The PDK used here is IHP SG13G2 with a modified .lib file: the timing, capacitance and power values were changed, while the .lef, .gds and wire RC files are unchanged. All results below are for the modified .lib, and differ from what the original PDK gives.

`config.mk`:
```
export PLATFORM = ihp-sg13g2
export DESIGN_NAME = instruction_fetch_queue_flat
export DESIGN_NICKNAME = d
export VERILOG_FILES = /design/src/rtl/instruction_fetch_queue_if.sv /design/src/rtl/instruction_fetch_queue.sv /design/src/flat_wrapper.sv
export SDC_FILE = /design/constraint.sdc
export NUM_CORES = 1
export LEC_CHECK = 0
export BUFFER_PORTS_ARGS = -buffer_cell sg13g2_buf_2
export CAP_MARGIN = 20
export CORE_MARGIN = 20
export CORE_UTILIZATION = 55
export DETAILED_ROUTE_END_ITERATION = 10
export LIB_FILES = /design/modified/sg13g2_stdcell_typ_1p20V_25C.lib
export MAX_ROUTING_LAYER = Metal4
export PLACE_DENSITY = 0.78
export SLEW_MARGIN = 20
export SYNTH_ARGS = -nofsm -noshare
export SYNTH_HDL_FRONTEND = slang
export SYNTH_SLANG_ARGS = --single-unit
export TNS_END_PERCENT = 50
```
`constraint.sdc`:
```
create_clock -name clk -period 1.6 [get_ports clk]
set_input_delay 0.16 -clock clk [delete_from_list [all_inputs] [get_ports clk]]
set_output_delay 0.16 -clock clk [all_outputs]
set_load 0.05 [all_outputs]
```
`src/rtl/instruction_fetch_queue_if.sv`:
```
// Fetch-queue bus: program-memory address/data, redirect request and the
// decode-side head-of-queue view.
interface instruction_fetch_queue_if #(
  parameter int unsigned DATA_WIDTH = 32,
  parameter int unsigned DEPTH      = 4
);
  localparam int unsigned CW = $clog2(DEPTH) + 1;

  logic [DATA_WIDTH-1:0] Mem_Address_o;
  logic [DATA_WIDTH-1:0] Mem_Instruction_i;
  logic                  Redirect_i;
  logic [DATA_WIDTH-1:0] Redirect_PC_i;
  logic                  Pop_i;
  logic                  Valid_o;
  logic [DATA_WIDTH-1:0] Instruction_o;
  logic [DATA_WIDTH-1:0] PC_o;
  logic [CW-1:0]         Count_o;

  // Driven by the core / program memory side.
  modport master (
    input  Mem_Address_o, Valid_o, Instruction_o, PC_o, Count_o,
    output Mem_Instruction_i, Redirect_i, Redirect_PC_i, Pop_i
  );

  // Implemented by the fetch queue.
  modport slave (
    output Mem_Address_o, Valid_o, Instruction_o, PC_o, Count_o,
    input  Mem_Instruction_i, Redirect_i, Redirect_PC_i, Pop_i
  );
endinterface

```
`src/rtl/instruction_fetch_queue.sv`:
```
// Fetch PC sequencer plus a DEPTH-entry prefetch FIFO of {pc, instr} between
// a combinational-read program memory and decode; redirects flush and re-target.
module instruction_fetch_queue #(
  parameter int unsigned     DATA_WIDTH = 32,
  parameter int unsigned     DEPTH      = 4,
  parameter logic [DATA_WIDTH-1:0] RESET_PC = 32'h0040_0000
) (
  input logic                     clk,
  input logic                     reset,
  instruction_fetch_queue_if.slave bus
);
  localparam int unsigned AW = $clog2(DEPTH);
  localparam int unsigned CW = AW + 1;

  logic [DATA_WIDTH-1:0] fetch_pc_q, fetch_pc_d;
  logic [DATA_WIDTH-1:0] pc_mem_q    [DEPTH];
  logic [DATA_WIDTH-1:0] pc_mem_d    [DEPTH];
  logic [DATA_WIDTH-1:0] instr_mem_q [DEPTH];
  logic [DATA_WIDTH-1:0] instr_mem_d [DEPTH];
  logic [AW-1:0]         rd_ptr_q, rd_ptr_d;
  logic [AW-1:0]         wr_ptr_q, wr_ptr_d;
  logic [CW-1:0]         count_q, count_d;

  logic                  valid;
  logic                  full;
  logic                  pop;
  logic                  push;
  logic [DATA_WIDTH-1:0] redirect_target;
  logic                  unused_redirect_lsbs;

  assign valid                = (count_q != '0);
  assign full                 = (count_q == CW'(DEPTH));
  assign pop                  = bus.Pop_i & valid;
  // A pop in the same cycle frees the slot, so a full queue still fetches.
  assign push                 = ~bus.Redirect_i & (~full | pop);
  assign redirect_target      = {bus.Redirect_PC_i[DATA_WIDTH-1:2], 2'b00};
  assign unused_redirect_lsbs = ^bus.Redirect_PC_i[1:0];

  always_comb begin
    fetch_pc_d  = fetch_pc_q;
    pc_mem_d    = pc_mem_q;
    instr_mem_d = instr_mem_q;
    rd_ptr_d    = rd_ptr_q;
    wr_ptr_d    = wr_ptr_q;
    count_d     = count_q;

    if (bus.Redirect_i) begin
      fetch_pc_d = redirect_target;
      rd_ptr_d   = '0;
      wr_ptr_d   = '0;
      count_d    = '0;
    end else begin
      if (push) begin
        pc_mem_d[wr_ptr_q]    = fetch_pc_q;
        instr_mem_d[wr_ptr_q] = bus.Mem_Instruction_i;
        wr_ptr_d              = wr_ptr_q + AW'(1);
        fetch_pc_d            = fetch_pc_q + DATA_WIDTH'(4);
      end
      if (pop) begin
        rd_ptr_d = rd_ptr_q + AW'(1);
      end
      count_d = count_q + CW'(push) - CW'(pop);
    end
  end

  always_ff @(posedge clk) begin
    if (!reset) begin
      fetch_pc_q <= RESET_PC;
      rd_ptr_q   <= '0;
      wr_ptr_q   <= '0;
      count_q    <= '0;
      for (int unsigned i = 0; i < DEPTH; i++) begin
        pc_mem_q[i]    <= '0;
        instr_mem_q[i] <= '0;
      end
    end else begin
      fetch_pc_q  <= fetch_pc_d;
      rd_ptr_q    <= rd_ptr_d;
      wr_ptr_q    <= wr_ptr_d;
      count_q     <= count_d;
      pc_mem_q    <= pc_mem_d;
      instr_mem_q <= instr_mem_d;
    end
  end

  assign bus.Mem_Address_o = fetch_pc_q;
  assign bus.Valid_o       = valid;
  assign bus.Instruction_o = instr_mem_q[rd_ptr_q];
  assign bus.PC_o          = pc_mem_q[rd_ptr_q];
  assign bus.Count_o       = count_q;

endmodule

```
`src/flat_wrapper.sv`:
```
// flat-port wrapper written by rule: the top's interface ports become plain ports
module instruction_fetch_queue_flat 
#(
  parameter int unsigned     DATA_WIDTH = 32,
  parameter int unsigned     DEPTH      = 4,
  parameter logic [DATA_WIDTH-1:0] RESET_PC = 32'h0040_0000
)
  (clk, reset, bus_Mem_Address_o, bus_Valid_o, bus_Instruction_o, bus_PC_o, bus_Count_o, bus_Mem_Instruction_i, bus_Redirect_i, bus_Redirect_PC_i, bus_Pop_i);
  instruction_fetch_queue_if #(.DATA_WIDTH(DATA_WIDTH), .DEPTH(DEPTH)) bus_i ();
  input logic clk;
  input logic reset;
  output wire logic [$bits(bus_i.Mem_Address_o)-1:0] bus_Mem_Address_o;
  output wire logic [$bits(bus_i.Valid_o)-1:0] bus_Valid_o;
  output wire logic [$bits(bus_i.Instruction_o)-1:0] bus_Instruction_o;
  output wire logic [$bits(bus_i.PC_o)-1:0] bus_PC_o;
  output wire logic [$bits(bus_i.Count_o)-1:0] bus_Count_o;
  input wire logic [$bits(bus_i.Mem_Instruction_i)-1:0] bus_Mem_Instruction_i;
  input wire logic [$bits(bus_i.Redirect_i)-1:0] bus_Redirect_i;
  input wire logic [$bits(bus_i.Redirect_PC_i)-1:0] bus_Redirect_PC_i;
  input wire logic [$bits(bus_i.Pop_i)-1:0] bus_Pop_i;
  assign bus_Mem_Address_o = bus_i.Mem_Address_o;
  assign bus_Valid_o = bus_i.Valid_o;
  assign bus_Instruction_o = bus_i.Instruction_o;
  assign bus_PC_o = bus_i.PC_o;
  assign bus_Count_o = bus_i.Count_o;
  assign bus_i.Mem_Instruction_i = bus_Mem_Instruction_i;
  assign bus_i.Redirect_i = bus_Redirect_i;
  assign bus_i.Redirect_PC_i = bus_Redirect_PC_i;
  assign bus_i.Pop_i = bus_Pop_i;
  instruction_fetch_queue #(.DATA_WIDTH(DATA_WIDTH), .DEPTH(DEPTH), .RESET_PC(RESET_PC)) u_core (.clk(clk), .reset(reset), .bus(bus_i));
endmodule
```
`ihp-sg13g2_excerpts/config.mk`:
```
# Excerpt of ihp-sg13g2/config.mk
# The design's config.mk overrides what is set with ?=.
export DONT_USE_CELLS += \
sg13g2_lgcp_1 \
sg13g2_sighold \
sg13g2_slgcp_1 \
sg13g2_dfrbp_2
export MIN_ROUTING_LAYER    ?= Metal2
export MAX_ROUTING_LAYER    ?= Metal5
```
`ihp-sg13g2_excerpts/tech.lef`:
```
# Excerpt of ihp-sg13g2/lef/sg13g2_tech.lef
LAYER Metal1
  TYPE ROUTING ;
  DIRECTION HORIZONTAL ;
  PITCH 0.42 ;
  WIDTH 0.16 ;
END Metal1
LAYER Metal2
  TYPE ROUTING ;
  DIRECTION VERTICAL ;
  PITCH 0.48 ;
  WIDTH 0.20 ;
END Metal2
LAYER Metal3
  TYPE ROUTING ;
  DIRECTION HORIZONTAL ;
  PITCH 0.42 ;
  WIDTH 0.20 ;
END Metal3
LAYER Metal4
  TYPE ROUTING ;
  DIRECTION VERTICAL ;
  PITCH 0.48 ;
  WIDTH 0.20 ;
END Metal4
LAYER Metal5
  TYPE ROUTING ;
  DIRECTION HORIZONTAL ;
  PITCH 0.42 ;
  WIDTH 0.20 ;
END Metal5
# Excerpt of ihp-sg13g2/lef/sg13g2_stdcell.lef
SITE CoreSite
  CLASS CORE ;
  SIZE 0.48 BY 3.78 ;
END CoreSite
```
`ihp-sg13g2_excerpts/setRC.tcl`:
```
# Excerpt of ihp-sg13g2/setRC.tcl
# Resistance in kohm and capacitance in pF, per um of wire. Final timing uses extracted values instead.
set_layer_rc -layer Metal2 -resistance 2.53519E-03 -capacitance 1.69121E-04
set_layer_rc -layer Metal3 -resistance 1.54329E-03 -capacitance 1.82832E-04
set_layer_rc -layer Metal4 -resistance 6.31424E-04 -capacitance 1.66454E-04
set_layer_rc -layer Metal5 -resistance 6.84051E-04 -capacitance 8.57431E-05
set_wire_rc -signal -resistance 2.07259E-03 -capacitance 1.73072E-04
set_wire_rc -clock -resistance 2.48603E-03 -capacitance 1.44812E-04
```
`ihp-sg13g2_excerpts/modified/cells.lib`:
```
/* modified .lib (not the original values) */
/* Excerpt of the modified library that the flow read. It holds, for a selection of cell families,
   the type with the most total area after synthesis of the first run. Some cells of the worst setup
   path after synthesis of the first run are included. Delay tables are given for some arcs of that
   path, cut to the rows and columns near its slews and loads. Of an arc's conditions, only those
   that set its delay on the path are kept. Further tables are examples, with their first few index
   points only. Everything else is left out. */
/* /design/modified/sg13g2_stdcell_typ_1p20V_25C.lib (modified) */
library (sg13g2_stdcell_typ_1p20V_25C) {
  delay_model : table_lookup;
  capacitive_load_unit (1,pf);
  leakage_power_unit : "1pW";
  time_unit : "1ns";
  voltage_unit : "1V";
  nom_voltage : 1.2;
  power_lut_template (POWER_7x7ds1) {
    variable_1 : input_transition_time;
    variable_2 : total_output_net_capacitance;
  }
  lu_table_template (TIMING_DELAY_7x7ds1) {
    variable_1 : input_net_transition;
    variable_2 : total_output_net_capacitance;
  }
  power_lut_template (passive_POWER_7x1ds1) {
    variable_1 : input_transition_time;
  }
  cell (sg13g2_a21oi_1) {
    area : 9.072;
    cell_leakage_power : 74.41;
    pin (Y) {
      direction : "output";
      function : "!((A1*A2)+B1)";
    }
    pin (A1) {
      direction : "input";
      capacitance : 0.00232072;
    }
    pin (A2) {
      direction : "input";
      capacitance : 0.00234811;
    }
    pin (B1) {
      direction : "input";
      capacitance : 0.00221628;
    }
  }
  cell (sg13g2_a21oi_2) {
    area : 14.5152;
    pin (Y) {
      direction : "output";
      function : "!((A1*A2)+B1)";
      timing () {
        related_pin : "A2";
        timing_sense : negative_unate;
        timing_type : combinational;
        cell_fall (TIMING_DELAY_7x7ds1) {
          index_1 ("0.0186, 0.0966, 0.174");
          index_2 ("0.001, 0.0468");
          values ( \
            "0.0443904, 0.150338", \
            "0.0748835, 0.19109", \
            "0.0944339, 0.226262" \
          );
        }
      }
    }
    pin (A1) {
      direction : "input";
      capacitance : 0.00447604;
    }
    pin (A2) {
      direction : "input";
      capacitance : 0.00468182;
    }
    pin (B1) {
      direction : "input";
      capacitance : 0.00434288;
    }
  }
  cell (sg13g2_and2_1) {
    area : 9.072;
    cell_leakage_power : 166.508;
    pin (X) {
      direction : "output";
      function : "(A*B)";
      timing () {
        related_pin : "A";
        timing_sense : positive_unate;
        timing_type : combinational;
        cell_rise (TIMING_DELAY_7x7ds1) {
          index_1 ("0.0186, 0.0966");
          index_2 ("0.001, 0.0234");
          values ( \
            "0.0888387, 0.18101", \
            "0.131973, 0.225448" \
          );
        }
      }
      internal_power () {
        related_pin : "B";
        rise_power (POWER_7x7ds1) {
          index_1 ("0.0186, 0.0966");
          index_2 ("0.001, 0.0234");
          values ( \
            "0.0104096, 0.0109458", \
            "0.0100812, 0.0105612" \
          );
        }
      }
    }
    pin (A) {
      direction : "input";
      capacitance : 0.00241543;
    }
    pin (B) {
      direction : "input";
      capacitance : 0.00240931;
    }
  }
  cell (sg13g2_buf_1) {
    area : 7.2576;
    cell_leakage_power : 112.523;
    pin (X) {
      direction : "output";
      function : "A";
    }
    pin (A) {
      direction : "input";
      capacitance : 0.00187861;
    }
  }
  cell (sg13g2_buf_4) {
    area : 14.5152;
    pin (X) {
      direction : "output";
      function : "A";
      timing () {
        related_pin : "A";
        timing_sense : positive_unate;
        timing_type : combinational;
        cell_fall (TIMING_DELAY_7x7ds1) {
          index_1 ("0.0186, 0.0966");
          index_2 ("0.001, 0.0936");
          values ( \
            "0.0618202, 0.12538", \
            "0.0988466, 0.163404" \
          );
        }
      }
    }
    pin (A) {
      direction : "input";
      capacitance : 0.00307278;
    }
  }
  cell (sg13g2_dfrbpq_1) {
    area : 48.9888;
    cell_leakage_power : 398.202;
    pin (Q) {
      direction : "output";
      function : "IQ";
      timing () {
        related_pin : "CLK";
        timing_sense : non_unate;
        timing_type : rising_edge;
        cell_rise (TIMING_DELAY_7x7ds1) {
          index_1 ("0.0186, 0.0966");
          index_2 ("0.039, 0.0648");
          values ( \
            "0.230439, 0.292966", \
            "0.263727, 0.325942" \
          );
        }
      }
    }
    pin (CLK) {
      direction : "input";
      capacitance : 0.00290816;
      internal_power () {
        rise_power (passive_POWER_7x1ds1) {
          index_1 ("0.0186, 0.0966");
          values ( \
            "0.019111, 0.0184427" \
          );
        }
      }
    }
    pin (D) {
      direction : "input";
      capacitance : 0.0014906;
    }
    pin (RESET_B) {
      direction : "input";
      capacitance : 0.00534099;
    }
    ff (IQ,IQN) {
      clear : "RESET_B'";
      clocked_on : "CLK";
      next_state : "D";
    }
  }
  cell (sg13g2_inv_1) {
    area : 5.4432;
    cell_leakage_power : 39.692;
    pin (Y) {
      direction : "output";
      function : "!(A)";
      timing () {
        related_pin : "A";
        timing_sense : negative_unate;
        timing_type : combinational;
        cell_rise (TIMING_DELAY_7x7ds1) {
          index_1 ("0.0186, 0.0966");
          index_2 ("0.001, 0.0234, 0.039");
          values ( \
            "0.0222099, 0.0916887, 0.138388", \
            "0.0430201, 0.137569, 0.186129" \
          );
        }
      }
    }
    pin (A) {
      direction : "input";
      capacitance : 0.00295347;
    }
  }
  cell (sg13g2_mux2_1) {
    area : 18.144;
    cell_leakage_power : 199.535;
    pin (X) {
      direction : "output";
      function : "(!S*A0)+(S*A1)";
      timing () {
        related_pin : "A0";
        timing_sense : positive_unate;
        timing_type : combinational;
        cell_rise (TIMING_DELAY_7x7ds1) {
          index_1 ("0.0186, 0.0966, 0.174");
          index_2 ("0.001, 0.0234, 0.039");
          values ( \
            "0.0645429, 0.122237, 0.158501", \
            "0.0935559, 0.151521, 0.187865", \
            "0.113299, 0.171994, 0.208454" \
          );
        }
      }
      internal_power () {
        related_pin : "S";
        rise_power (POWER_7x7ds1) {
          index_1 ("0.0186, 0.0966, 0.174");
          index_2 ("0.001, 0.0234");
          values ( \
            "0.0133429, 0.0139023", \
            "0.0132086, 0.0137397", \
            "0.0131627, 0.0135898" \
          );
        }
      }
    }
    pin (A0) {
      direction : "input";
      capacitance : 0.00244688;
    }
    pin (A1) {
      direction : "input";
      capacitance : 0.00253846;
    }
    pin (S) {
      direction : "input";
      capacitance : 0.00444427;
    }
  }
  cell (sg13g2_nand2b_1) {
    area : 9.072;
    cell_leakage_power : 163.345;
    pin (Y) {
      direction : "output";
      function : "!(!A_N*B)";
    }
    pin (A_N) {
      direction : "input";
      capacitance : 0.00264577;
    }
    pin (B) {
      direction : "input";
      capacitance : 0.00356994;
    }
  }
  cell (sg13g2_nand3_1) {
    area : 9.072;
    pin (Y) {
      direction : "output";
      function : "!(A*B*C)";
      timing () {
        related_pin : "C";
        timing_sense : negative_unate;
        timing_type : combinational;
        cell_fall (TIMING_DELAY_7x7ds1) {
          index_1 ("0.0186, 0.0966");
          index_2 ("0.001, 0.0234, 0.039");
          values ( \
            "0.0628662, 0.211764, 0.313987", \
            "0.0911822, 0.246139, 0.34891" \
          );
        }
      }
    }
    pin (A) {
      direction : "input";
      capacitance : 0.00339813;
    }
    pin (B) {
      direction : "input";
      capacitance : 0.0035512;
    }
    pin (C) {
      direction : "input";
      capacitance : 0.00351542;
    }
  }
  cell (sg13g2_nor4_2) {
    area : 21.7728;
    cell_leakage_power : 173.595;
    pin (Y) {
      direction : "output";
      function : "!(A+B+C+D)";
      timing () {
        related_pin : "B";
        timing_sense : negative_unate;
        timing_type : combinational;
        cell_rise (TIMING_DELAY_7x7ds1) {
          index_1 ("0.0186, 0.0966");
          index_2 ("0.001, 0.0468, 0.078");
          values ( \
            "0.0936338, 0.335464, 0.497836", \
            "0.115959, 0.358959, 0.521656" \
          );
        }
      }
    }
    pin (A) {
      direction : "input";
      capacitance : 0.00472228;
    }
    pin (B) {
      direction : "input";
      capacitance : 0.00468807;
    }
    pin (C) {
      direction : "input";
      capacitance : 0.00465109;
    }
    pin (D) {
      direction : "input";
      capacitance : 0.00453786;
    }
  }
  cell (sg13g2_o21ai_1) {
    area : 9.072;
    cell_leakage_power : 135.505;
    pin (Y) {
      direction : "output";
      function : "!((A1+A2)*B1)";
      timing () {
        related_pin : "A1";
        timing_sense : negative_unate;
        timing_type : combinational;
        cell_rise (TIMING_DELAY_7x7ds1) {
          index_1 ("0.0186, 0.0966");
          index_2 ("0.001, 0.0234, 0.039");
          values ( \
            "0.0614942, 0.205737, 0.304505", \
            "0.0877204, 0.235549, 0.334578" \
          );
        }
      }
    }
    pin (A1) {
      direction : "input";
      capacitance : 0.00293325;
    }
    pin (A2) {
      direction : "input";
      capacitance : 0.00290632;
    }
    pin (B1) {
      direction : "input";
      capacitance : 0.00279238;
    }
  }
  cell (sg13g2_or4_1) {
    area : 14.5152;
    cell_leakage_power : 110.457;
    pin (X) {
      direction : "output";
      function : "(A+B+C+D)";
      timing () {
        related_pin : "B";
        timing_sense : positive_unate;
        timing_type : combinational;
        cell_fall (TIMING_DELAY_7x7ds1) {
          index_1 ("0.0966, 0.174");
          index_2 ("0.001, 0.0234, 0.039");
          values ( \
            "0.274363, 0.389322, 0.443994", \
            "0.300507, 0.416271, 0.471253" \
          );
        }
      }
    }
    pin (A) {
      direction : "input";
      capacitance : 0.00225143;
    }
    pin (B) {
      direction : "input";
      capacitance : 0.00217252;
    }
    pin (C) {
      direction : "input";
      capacitance : 0.00214402;
    }
    pin (D) {
      direction : "input";
      capacitance : 0.00207259;
    }
  }
  cell (sg13g2_tiehi) {
    area : 7.2576;
    cell_leakage_power : 36.001;
    pin (L_HI) {
      direction : "output";
      function : "1";
    }
  }
  cell (sg13g2_xnor2_1) {
    area : 14.5152;
    cell_leakage_power : 161.657;
    pin (Y) {
      direction : "output";
      function : "!(A^B)";
      timing () {
        related_pin : "B";
        timing_sense : positive_unate;
        timing_type : combinational;
        when : "A";
        cell_rise (TIMING_DELAY_7x7ds1) {
          index_1 ("0.0966, 0.174");
          index_2 ("0.001, 0.0234");
          values ( \
            "0.111367, 0.187215", \
            "0.135064, 0.211903" \
          );
        }
      }
    }
    pin (A) {
      direction : "input";
      capacitance : 0.00489096;
    }
    pin (B) {
      direction : "input";
      capacitance : 0.00442683;
    }
  }
}
```
The following results are with the modified .lib, not the original.
; Word level (Yosys, flattened, before mapping)
; Cells that the tools add are included.
[classes]
eq_ne = 1
div_mod_pow = 0
bitwise_logic = 8
n_lt_le_gt_ge = 3
reduce_logical = 5
mux = 12
n_addsub = 5
n_shift = 0
n_mul = 0
[op_table]
columns = operator, count
row1 = $bwmux 128, 2
row2 = $mux 32, 7
row3 = $bmux 32 s2, 2
row4 = $demux 32 s2, 1
row5 = $add 32x3->32 const B, 1
row6 = $ge 3x3->1 const B, 2
row7 = $not 2->3, 2
row8 = $add 2x1->2 const B, 2
row9 = $add 3x1->3, 1
row10 = $eq 3x3->1 const B, 1
row11 = $lt 3x1->1 const B, 1
row12 = $not 1->1, 3
row13 = $reduce_bool 3->1, 1
row14 = $sub 3x1->3, 1
row15 = $and 1x1->1, 2
row16 = $reduce_and 2->1, 1
row17 = $reduce_bool 2->1, 1
row18 = $reduce_or 2->1, 1
row19 = $logic_and 1x1->1, 1
row20 = $or 1x1->1, 1
[totals]
romBits = 0
n_memories = 0
regBits = 295
ram_bits = 0
output_inout_bits = 100
latchBits = 0

; Logic depth before layout (Yosys ltp)
; Gate-level depths: netlist of the first run.
[logic_depth]
ltp_word = 6
ltp_mapped = 9
mapped_depth_nobuf = 5

; Least setup slack after synthesis of the first run
; No wires, ideal clock.
[synth_path]
path_kind = register to register
start = reg u_core.fetch_pc_q[12], in the netlist u_core.bus.Mem_Address_o[12]
end = reg u_core.fetch_pc_q[23], in the netlist u_core.bus.Mem_Address_o[23]
setup_ns = 0.110
path_stages_with_launch = 8
required_ns = 1.490
arrival_time_ns = 1.251
synth_period_minus_slack_ns = 1.361
slack_ns = 0.239
cell_sequence = dfrbpq_1 > buf_16 > nand3_1 > or4_1 > buf_4 > nor4_2 > xnor2_1 > a21oi_2
[synth_via]
elab_chain_cells = 3
[synth_rtl]
columns = item, line_no
row1 = from (decl), instruction_fetch_queue.sv:15  ; logic [DATA_WIDTH-1:0] fetch_pc_q, fetch_pc_d;
row2 = from (signal assigned), instruction_fetch_queue.sv:77  ; fetch_pc_q <= fetch_pc_d;
row3 = $add 32x3->32, instruction_fetch_queue.sv:57  ; fetch_pc_d = fetch_pc_q + DATA_WIDTH'(4);
row4 = $mux 32, instruction_fetch_queue.sv:53  ; if (push) begin
row5 = $mux 32, instruction_fetch_queue.sv:47  ; if (bus.Redirect_i) begin
; No other way between the ends. The select of a mux whose other input is x is not followed.
; A chain may end at the register's enable or synchronous reset.

; Worst setup path in the final report of the first run
[layout_path]
start = reg u_core.rd_ptr_q[0]
end = out bus_Instruction_o[11]
[layout_via]
elab_chain_cells = 4
[layout_rtl]
columns = item, line_no
row1 = from (decl), instruction_fetch_queue.sv:20  ; logic [AW-1:0] rd_ptr_q, rd_ptr_d;
row2 = from (signal assigned), instruction_fetch_queue.sv:78  ; rd_ptr_q <= rd_ptr_d;
row3 = $not 2->3 (not written as such), instruction_fetch_queue.sv:88  ; assign bus.Instruction_o = instr_mem_q[rd_ptr_q];
row4 = $bmux 32 s2, instruction_fetch_queue.sv:88
row5 = $mux 32 (not written as such) (2 in series), instruction_fetch_queue.sv:88
row6 = to (decl), flat_wrapper.sv:14  ; output wire logic [$bits(bus_i.Instruction_o)-1:0] bus_Instruction_o;
; No other way between the ends. The select of a mux whose other input is x is not followed.

; Use of the excerpt's cells after synthesis of the first run
[synth_cell_usage]
columns = lib_cell, count, total_area_um2
row1 = dfrbpq_1, 285, 13961.8
row2 = mux2_1, 187, 3392.9
row3 = and2_1, 190, 1723.7
row4 = a21oi_1, 91, 825.6
row5 = nand2b_1, 65, 589.7
row6 = buf_1, 64, 464.5
row7 = xnor2_1, 25, 362.9
row8 = buf_4, 22, 319.3
row9 = o21ai_1, 26, 235.9
row10 = nor4_2, 9, 196.0
row11 = nand3_1, 12, 108.9
row12 = inv_1, 9, 49.0
row13 = a21oi_2, 3, 43.5
row14 = or4_1, 1, 14.5
row15 = tiehi, 1, 7.3
row16 = other types (22), 249, 4303.8
row17 = total, 1239, 26599.1

; Slew, load and delay along the worst setup path after synthesis of the first run
; No wires, ideal clock.
[synth_launch]
path_kind = register to register
launch_clk_at_ns = 0.0000
[synth_path_arcs]
columns = lib_cell, pins, edge_in_out, input_transition_ns, load_pF, arc_delay_ns, t_out_ns
row1 = dfrbpq_1, CLK->Q, rise->rise, 0.0000, 0.0644, 0.2841, 0.2841
row2 = buf_16, A->X, rise->rise, 0.2326, 0.0195, 0.1340, 0.4181
row3 = nand3_1, C->Y, rise->fall, 0.0290, 0.0088, 0.1187, 0.5368
row4 = or4_1, B->X, fall->fall, 0.1067, 0.0029, 0.2878, 0.8245
row5 = buf_4, A->X, fall->fall, 0.0558, 0.0419, 0.1078, 0.9323
row6 = nor4_2, B->Y, fall->rise, 0.0466, 0.0044, 0.1199, 1.0522
row7 = xnor2_1, B->Y, rise->rise, 0.0989, 0.0048, 0.1248, 1.1769
row8 = a21oi_2, A2->Y, rise->fall, 0.0902, 0.0015, 0.0736, 1.2506
[synth_capture]
arrival_time_ns = 1.2506
required_ns = 1.4898
slack_ns = 0.2392

The following results are with the modified .lib, not the original.
==> impl_metrics.tcl, run 1 <==
set metrics [dict create \
    portBuffers 161 \
    worst_pin_slew_ns 0.380 \
    rsz0062_at_grt "no" \
    ys_ff_latch 285 \
    crit_required_ns 1.44 \
    end_kind "output port" \
    start_util_pct 56.3 \
    peakVddDrop_mv 24.5 \
    cts_max_level 3 \
    drt-initial-drc-count 482 \
    path_clk_slew_ns 0.03 \
    ys_types 37 \
    fin_crit_ns 1.52 \
    ant_nets 0 \
    r2r_slack_ns 0.15 \
    drv_slew 0 \
    nets 1839 \
    crit_arrival_ns 1.36 \
    hpwlAfterDp_um 38400 \
    fin_skew_ns 0.00916 \
    p_leak_nw 824 \
    drv_cap 0 \
    core_um2 47300 \
    outcome "finished, final reports clean" \
    hold_viol_final 0 \
    clock_path_buffers 3 \
    tap_cells 0 \
    grt_usage_pct 13.5 \
    gr-total-overflow 0 \
    cts_buffers 45 \
    synth.largest_area_cell "dfrbpq_1" \
    clock_sinks 285 \
    grt_max_degree 9 \
    syn_area_um2 26600 \
    die_h_um 260 \
    synth_compound_area_share_pct 4.26 \
    critical_path.max_fanout 8 \
    synth_comb_area_leader "multiplexers" \
    gp_congestion 0.661 \
    holdWs_ns 0.0597 \
    syn_area_per_cell_um2 21.5 \
    synth-xor-area-share_pct 1.80 \
    cts_setup_buffers 0 \
    cts_resized 1 \
    powerDensity_nw_per_um2 868 \
    via_count 10100 \
    finalSetupViolations 0 \
    layout_commonest_cell "tiehi" \
    io_pins 168 \
    tns_ns 0 \
    grt_pass1_wl_um 78200 \
    syn_to_final_growth_pct 20.2 \
    wl_per_cell_um 28.4 \
    synth_area_leaders "dfrbpq_1, mux2_1, mux4_1" \
    ctsHoldBuffers 0 \
    drc_errors 0 \
    grt_pass1_vias 11100 \
    critPathKind "reg2out" \
    layout_common_cells "tiehi, dfrbpq_1, and2_1" \
    synthMuxAreaShare_pct 21.6 \
    antenna_cells 0 \
    yosysTopAreaCellShare_pct 52.5 \
    drtPass1Iterations 4 \
    yosys_warnings 1 \
    grt_antenna_before_repair 0 \
    finalCritPeriodShare_pct 94.8 \
    layout-drive-gt1-share_pct 14.3 \
    rows 57 \
    drv_fanout 0 \
    synthCells 1239 \
    root_buffer "buf_8" \
    critPathLaunchType "register" \
    hold_class "in2reg" \
    die_w_um 260 \
    fmax_ghz 0.659 \
    yosys.area_share.simple_pct 13.9 \
    synth_seq_area_share_pct 52.5 \
    clk_latency_ns 0.29 \
    slew_headroom_pct 84.9 \
    routed_wl_um 50500 \
    viasPerCell 5.68 \
    die_area_um2 67600 \
    cts_tree "built" \
]
==> per-stage QoR <==
step	total power, mW	utilization [%]	worst slack (ns)	area, µm²	instances
2_1_floorplan	18.4	-	0.239	28700	1526
3_3_place_gp	18.8	63.3	0.108	29900	1724
3_5_place_dp	18.8	63.3	0.0773	29900	1724
4_1_cts	27.8	67.6	0.0637	32000	1774
5_1_grt	28.1	67.6	0.00184	32000	1774
6_report	27.7	67.6	0.0833	32000	1774
==> path summary, 6_finish.rpt <==
kind | from | endpoint | cells after the start
setup / recovery | u_core.rd_ptr_q[0] | bus_Instruction_o[11] | 4
setup reg to reg | u_core.bus.Count_o[1] | u_core.pc_mem_q[103] | 8
hold reg to reg | u_core.pc_mem_q[120] | u_core.pc_mem_q[120] | 2
hold / removal | bus_Redirect_PC_i[14] | u_core.bus.Mem_Address_o[14] | 3
==> report_power, final <==
| part | switching [mW] | internal, mW |
|---|---|---|
| logic | 0.715 | 0.768 |
| registers | 0.0915 | 17.1 |
| clock network | 2.02 | 7.06 |
| total | 2.82 | 24.9 |
==> kinds of logic after synthesis <==
logic type,after synthesis
mux,249
other cells,2
simple gates,406
xor+xnor,33
flops,285
buf+inv,142
compound gates,122
==> Yosys cell counts, drive strengths merged <==
| cell type | n |
|---|---|
| xor2 | 8 |
| nand2b | 65 |
| or2 | 2 |
| mux4 | 62 |
| nand2 | 80 |
| inv | 9 |
| mux2 | 187 |
| a21oi | 94 |
| a221oi | 1 |
| or4 | 1 |
| nand4 | 10 |
| nor2 | 15 |
| and2 | 190 |
| dfrbpq | 285 |
| tielo | 1 |
| nor3 | 6 |
| buf | 133 |
| nand3b | 2 |
| and4 | 2 |
| tiehi | 1 |
| nor4 | 18 |
| o21ai | 26 |
| xnor2 | 25 |
| nor2b | 2 |
| and3 | 1 |
| nand3 | 12 |
| a21o | 1 |
==> critical path, stage by stage (launching register included) <==
cell and delay [ns]:
dfrbpq_2 0.24, buf_2 0.17, buf_1 0.26, mux4_1 0.25, buf_2 0.14
==> state kept, by name (all words and copies together), names as in the netlist <==
register / cells
u_core.rd_ptr_q: 2
u_core.pc_mem_q: 120
u_core.bus.Count_o: 3
u_core.instr_mem_q: 128
u_core.bus.Mem_Address_o: 30
u_core.wr_ptr_q: 2
==> layout make-up <==
type	instances	area [µm²]
Multi-Input combinational cell	810	11100
Clock buffer	50	2050
Timing Repair Buffer	331	2740
Fill cell	2183	15300
Sequential cell	285	14000
Inverter	9	49.0
Tie cell	289	2100
==> per-layer routing <==
layer | up-vias | GRT usage, % | wire [µm] | part of all wire, %
Metal2 | 4561 | 24.6 | 27500 | 55
Metal5 | - | - | 0 | 0
Metal1 | 5338 | - | - | -
Metal4 | 0 | 0.809 | 1780 | 3.5
Metal3 | 179 | 14.9 | 21100 | 42
Note: power is estimated with default switching activity, not from simulation.
==> inputs of run 2 (changes only) <==
--- a/config.mk
+++ b/config.mk
@@ -12,7 +12,7 @@
 export DETAILED_ROUTE_END_ITERATION = 10
 export LIB_FILES = /design/modified/sg13g2_stdcell_typ_1p20V_25C.lib
 export MAX_ROUTING_LAYER = Metal4
-export PLACE_DENSITY = 0.78
+export PLACE_DENSITY = 0.82
 export SLEW_MARGIN = 20
 export SYNTH_ARGS = -nofsm -noshare
 export SYNTH_HDL_FRONTEND = slang
The following results are with the modified .lib, not the original.
==> run 2 against run 1 <==
  * Worst setup slack gained 0.014 ns
  * Critical endpoint is now u_core.bus.Mem_Address_o[26]
  * Clock skew shrank 0.0044 ns
  * Critical path depth grew 2
  * Total power is essentially flat
  * Largest power group unchanged
  * Routed wire length grew 0.93%
==> impl_metrics.tcl, run 2 (synthesis gave the netlist of run 1 again) <==
set metrics [dict create \
    outcome "finished, final reports clean" \
    crit_required_ns 1.77 \
    cts_max_level 3 \
    path_clk_slew_ns 0.03 \
    layout_common_cells "tiehi, dfrbpq_1, and2_1" \
    cts_setup_buffers 0 \
    cp-startpoint "u_core.bus.Mem_Address_o[12]" \
    fmax_ghz 0.666 \
    rsz0062_at_grt "yes" \
    drtPass1Iterations 5 \
    final_core_util_pct 67.5 \
    powerDensity_nw_per_um2 870 \
    crit_arrival_ns 1.67 \
    p_total_mw 27.7 \
    seq_area_um2 14000 \
    tap_cells 0 \
    cts_resized 1 \
    end_kind "register" \
    layout_commonest_cell "tiehi" \
    wl_per_cell_um 28.9 \
    root_buffer "buf_8" \
    largest_reg_flops 128 \
    hpwlAfterDp_um 38800 \
    clock_path_buffers 3 \
    syn_to_final_growth_pct 19.9 \
    die_area_um2 67600 \
    stdcell_count 1762 \
    antenna_cells 0 \
    critPathKind "reg2reg" \
    cts_buffers 45 \
    hold_class "in2reg" \
    grt_max_degree 9 \
    die_w_um 260 \
    grt_pass1_wl_um 78900 \
    grt_pass1_vias 10800 \
    finalSetupViolations 0 \
    portBuffers 161 \
    via_count 10100 \
    start_util_pct 56.3 \
    finalCritPeriodShare_pct 93.9 \
    layout-drive-gt1-share_pct 14.4 \
    nets 1827 \
    min_path_cells 3 \
    clock_sinks 285 \
    hold_viol_final 0 \
    top_register "u_core.instr_mem_q" \
    die_h_um 260 \
    ctsHoldBuffers 0 \
    routed_wl_um 50900 \
    drv_cap 0 \
    fin_crit_ns 1.50 \
    multi_input_area_um2 11100 \
    core_um2 47300 \
    p_leak_nw 833 \
    gr-total-overflow 0 \
    drc_errors 0 \
    drt-initial-drc-count 632 \
    io_pins 168 \
    peakVddDrop_mv 28.5 \
    worst_pin_slew_ns 0.356 \
    viasPerCell 5.71 \
    r2r_slack_ns 0.1 \
    num-fill-cells 2135 \
    drv_fanout 0 \
    rows 57 \
    fin_skew_ns 0.00476 \
    grt_antenna_before_repair 0 \
    r2r-start "u_core.bus.Mem_Address_o[12]" \
    slew_headroom_pct 85.8 \
    gp_congestion 0.649 \
    clk_latency_ns 0.28 \
    ant_nets 0 \
    drv_slew 0 \
    dp_cells 1712 \
    ff2ff_path_depth 6 \
    r2r_end "u_core.bus.Mem_Address_o[26]" \
    grt_usage_pct 13.6 \
    cts_tree "built" \
    critical_path.max_fanout 8 \
    critPathLaunchType "register" \
    crit_path_end "u_core.bus.Mem_Address_o[26]" \
]
==> run 2: cell count changes in the layout (fill, tap and decap cells not counted) <==
cell   previous run  this run
buf_1           144       132
buf_4             0         1
buf_2           187       186
==> run 2: stage by stage <==
stage | instance area (µm²) | hold WS, ns | worst slack, ns | setup TNS (ns)
global placement | 29800 | 0.270 | 0.147 | 0
CTS | 31900 | 0.0406 | -0.0470 | -0.364
floorplan | 28700 | 0.257 | 0.239 | 0
global route | 31900 | 0.0298 | -0.0264 | -0.0264
finish | 31900 | 0.0645 | 0.0977 | 0
detailed placement | 29800 | 0.274 | 0.108 | 0
==> run 2: metal layers <==
| metal | global-route usage [%] | vias up | part of all wire (%) | wire [µm] |
|---|---|---|---|---|
| Metal1 | - | 5313 | - | - |
| Metal2 | 26.2 | 4562 | 57 | 29100 |
| Metal3 | 14.2 | 189 | 40 | 20500 |
| Metal4 | 0.140 | 0 | 2.7 | 1370 |
| Metal5 | - | - | 0 | 0 |
==> run 2: power by group <==
group / internal (mW) / total, mW / switching, mW
Sequential: 17.1 / 17.2 / 0.0970
Clock: 7.06 / 9.07 / 2.01
Combinational: 0.760 / 1.47 / 0.713
==> run 2: worst min-delay path by stage <==
stage                                  startpoint                            to  slack [ns]
after global placement    u_core.instr_mem_q[126]       u_core.instr_mem_q[126]        0.27
after CTS                   bus_Redirect_PC_i[13]  u_core.bus.Mem_Address_o[13]        0.04
after detailed placement  u_core.instr_mem_q[121]       u_core.instr_mem_q[121]        0.27
after floorplan             bus_Redirect_PC_i[27]  u_core.bus.Mem_Address_o[27]        0.26
after global routing        bus_Redirect_PC_i[13]  u_core.bus.Mem_Address_o[13]        0.03
final                       bus_Redirect_PC_i[17]  u_core.bus.Mem_Address_o[17]        0.06
==> run 2: cell type report <==
type	instances	share of cell area, %
repair buffers	319	8.34
inverters	9	0.154
tie cells	289	6.58
clock buffers	50	6.43
flip-flops and latches	285	43.8
multi-input cells	810	34.7
==> run 2: critical path, stage by stage, from the launching register on <==
cell and delay [ns]:
dfrbpq_1 0.24, nand3_1 0.20, or4_1 0.38, buf_1 0.20, nor4_2 0.16, xnor2_1 0.13, a21oi_1 0.09
==> inputs of run 3 (changes only) <==
--- a/config.mk
+++ b/config.mk
@@ -9,6 +9,7 @@
 export CAP_MARGIN = 20
 export CORE_MARGIN = 20
 export CORE_UTILIZATION = 55
+export CTS_BUF_LIST = sg13g2_buf_16
 export DETAILED_ROUTE_END_ITERATION = 10
 export LIB_FILES = /design/modified/sg13g2_stdcell_typ_1p20V_25C.lib
 export MAX_ROUTING_LAYER = Metal4
==> constraint.sdc (replaced) <==
create_clock -name clk -period 1.6 [get_ports clk]
set_input_delay 0.24 -clock clk [delete_from_list [all_inputs] [get_ports clk]]
set_output_delay 0.24 -clock clk [all_outputs]
set_load 0.05 [all_outputs]
The following results are with the modified .lib, not the original.
==> run 3 against run 2 <==
  * Count of clock-buffer cells in the layout decreased by 1
  * Worst setup slack gained 0.0077 ns
  * Critical path depth is 2 lower
  * Maximum frequency up 0.52%
  * Sequential power is essentially flat
  * Via count grew 3.2%
==> impl_metrics.tcl, run 3 (synthesis gave the netlist of run 1 again) <==
set metrics [dict create \
    crit_path_cell_trace "buf_2, buf_1, mux4_1, buf_2" \
    clock_path_buffers 3 \
    fin_skew_ns 0.00313 \
    die_w_um 260 \
    crit_arrival_ns 1.25 \
    start_util_pct 56.3 \
    path_delay_family "buffers and inverters" \
    grt_pass1_vias 10900 \
    p_int_mw 25.6 \
    root_buffer "buf_16" \
    fin_crit_ns 1.49 \
    wl_per_cell_um 28.9 \
    ff2ff_path_depth 6 \
    drv_fanout 0 \
    stdcell_count 1792 \
    outcome "finished, final reports clean" \
    via_count 10400 \
    gr-total-overflow 0 \
    die_h_um 260 \
    portBuffers 161 \
    worst_pin_slew_ns 0.290 \
    switchingPower_mw 2.87 \
    clock_sinks 285 \
    finalCritPeriodShare_pct 93.4 \
    path_clk_slew_ns 0.02 \
    rows 57 \
    critical_path.max_fanout 8 \
    r2r_slack_ns 0.14 \
    drc_errors 0 \
    die_area_um2 67600 \
    layout_common_cells "dfrbpq_1, tiehi, buf_2" \
    grt_antenna_before_repair 0 \
    hpwlAfterDp_um 39600 \
    dp_cells 1735 \
    p_leak_nw 827 \
    grt_max_degree 9 \
    crit_path_max_incr_delay_ns 0.29 \
    layout-drive-gt1-share_pct 15.1 \
    tns_ns 0 \
    critPathLaunchType "register" \
    crit_required_ns 1.36 \
    viasPerCell 5.79 \
    clk_latency_ns 0.25 \
    switching_share_pct 10.1 \
    critPathBufInv 3 \
    nets 1857 \
    io_pins 168 \
    ant_nets 0 \
    grt_pass1_wl_um 79700 \
    r2r_end "u_core.bus.Mem_Address_o[30]" \
    finalSetupViolations 0 \
    tap_cells 0 \
    cts_max_level 3 \
    grt_usage_pct 13.8 \
    fmax_ghz 0.669 \
    drt-initial-drc-count 514 \
    hold_path_end "u_core.bus.Mem_Address_o[11]" \
    slowest_stage "buf_1" \
    peakVddDrop_mv 17.6 \
    crit_top_cell "buf_2" \
    min_path_cells 3 \
    cts_buffers 45 \
    final_core_util_pct 68.4 \
    antenna_cells 0 \
    hold_start "bus_Redirect_PC_i[11]" \
    r2r-start "u_core.bus.Mem_Address_o[12]" \
    largest_reg_flops 128 \
    core_um2 47300 \
    end_kind "output port" \
    routed_wl_um 51900 \
    p_total_mw 28.5 \
    clkPwrFrac_pct 34.3 \
    drtPass1Iterations 5 \
    gp_congestion 0.646 \
    drv_cap 0 \
    rsz0062_at_grt "no" \
    top_register "u_core.instr_mem_q" \
    drv_slew 0 \
    pwr-share-seq_pct 60.4 \
    combinationalPowerShare_pct 5.3 \
    syn_to_final_growth_pct 21.5 \
    hold_class "in2reg" \
    critPathKind "reg2out" \
    cts_tree "built" \
    hold_viol_final 0 \
    powerDensity_nw_per_um2 881 \
    slew_headroom_pct 88.4 \
]
## run 3: cell count changes in the layout (fill, tap and decap cells not counted), moves of 9 or more
cell    previous run  this run
buf_1            132       145
buf_8             10         0
buf_2            186       204
buf_16            40        49
## run 3: worst reg2reg max path: stages (launching register included)
cell and delay [ns]:
dfrbpq_1 0.23, nand3_1 0.21, or4_1 0.42, buf_2 0.16, nor4_2 0.13, xnor2_1 0.13
a21oi_1 0.08
## run 3: how the worst max path moves through the flow
stage	start	endpoint	slack, ns	cells past startpoint
CTS	u_core.rd_ptr_q[0]	bus_PC_o[28]	0.001	4
finish	u_core.rd_ptr_q[0]	bus_Instruction_o[17]	0.11	4
global placement	bus_Pop_i	u_core.instr_mem_q[32]	-0.05	8
floorplan	u_core.bus.Mem_Address_o[12]	u_core.bus.Mem_Address_o[23]	0.24	7
detailed placement	bus_Pop_i	u_core.instr_mem_q[68]	-0.06	8
global route	u_core.rd_ptr_q[0]	bus_Instruction_o[17]	0.01	4
## run 3: timing repair
item | CTS | global route
setup buffers | 5 | 2
cloned | 0 | 0
pin swaps | 1 | 1
hold buffers | 0 | 0
setup endpoints to repair | 13 | 50
gates resized for setup | 1 | 3
## run 3: final cells by class
| class | count | area [µm²] |
|---|---|---|
| clock buffers | 49 | 2220 |
| clock inverters | 1 | 10.9 |
| fillers | 2080 | 14900 |
| inverters | 9 | 49.0 |
| multi-input cells | 810 | 11100 |
| flip-flops and latches | 285 | 14000 |
| tie cells | 289 | 2100 |
| repair buffers | 349 | 2900 |
## run 3: per-layer routing
| layer | track usage, % | up-vias | routed length [µm] |
|---|---|---|---|
| Metal4 | 0.299 | 0 | 1550 |
| Metal2 | 26.6 | 4760 | 29500 |
| Metal3 | 14.3 | 242 | 20800 |
| Metal1 | - | 5382 | - |
| Metal5 | - | - | 0 |
## run 3: metrics by stage
stage | hold slack (ns) | cell area [µm²] | worst slack (ns)
2_1_floorplan | 0.261 | 28700 | 0.239
3_3_place_gp | 0.272 | 30000 | -0.0464
3_5_place_dp | 0.277 | 30000 | -0.0615
4_1_cts | 0.150 | 32300 | 0.00108
5_1_grt | 0.162 | 32300 | 0.0131
6_report | 0.180 | 32300 | 0.105
## run 3: power groups by stage
stage	clock [mW]	sequential [mW]	combinational, mW
after floorplan	0	17.4	1.08
after CTS	9.82	17.2	1.49
final	9.77	17.2	1.50
after detailed placement	0	17.3	1.48
after global placement	0	17.3	1.46
after global routing	10.1	17.2	1.59
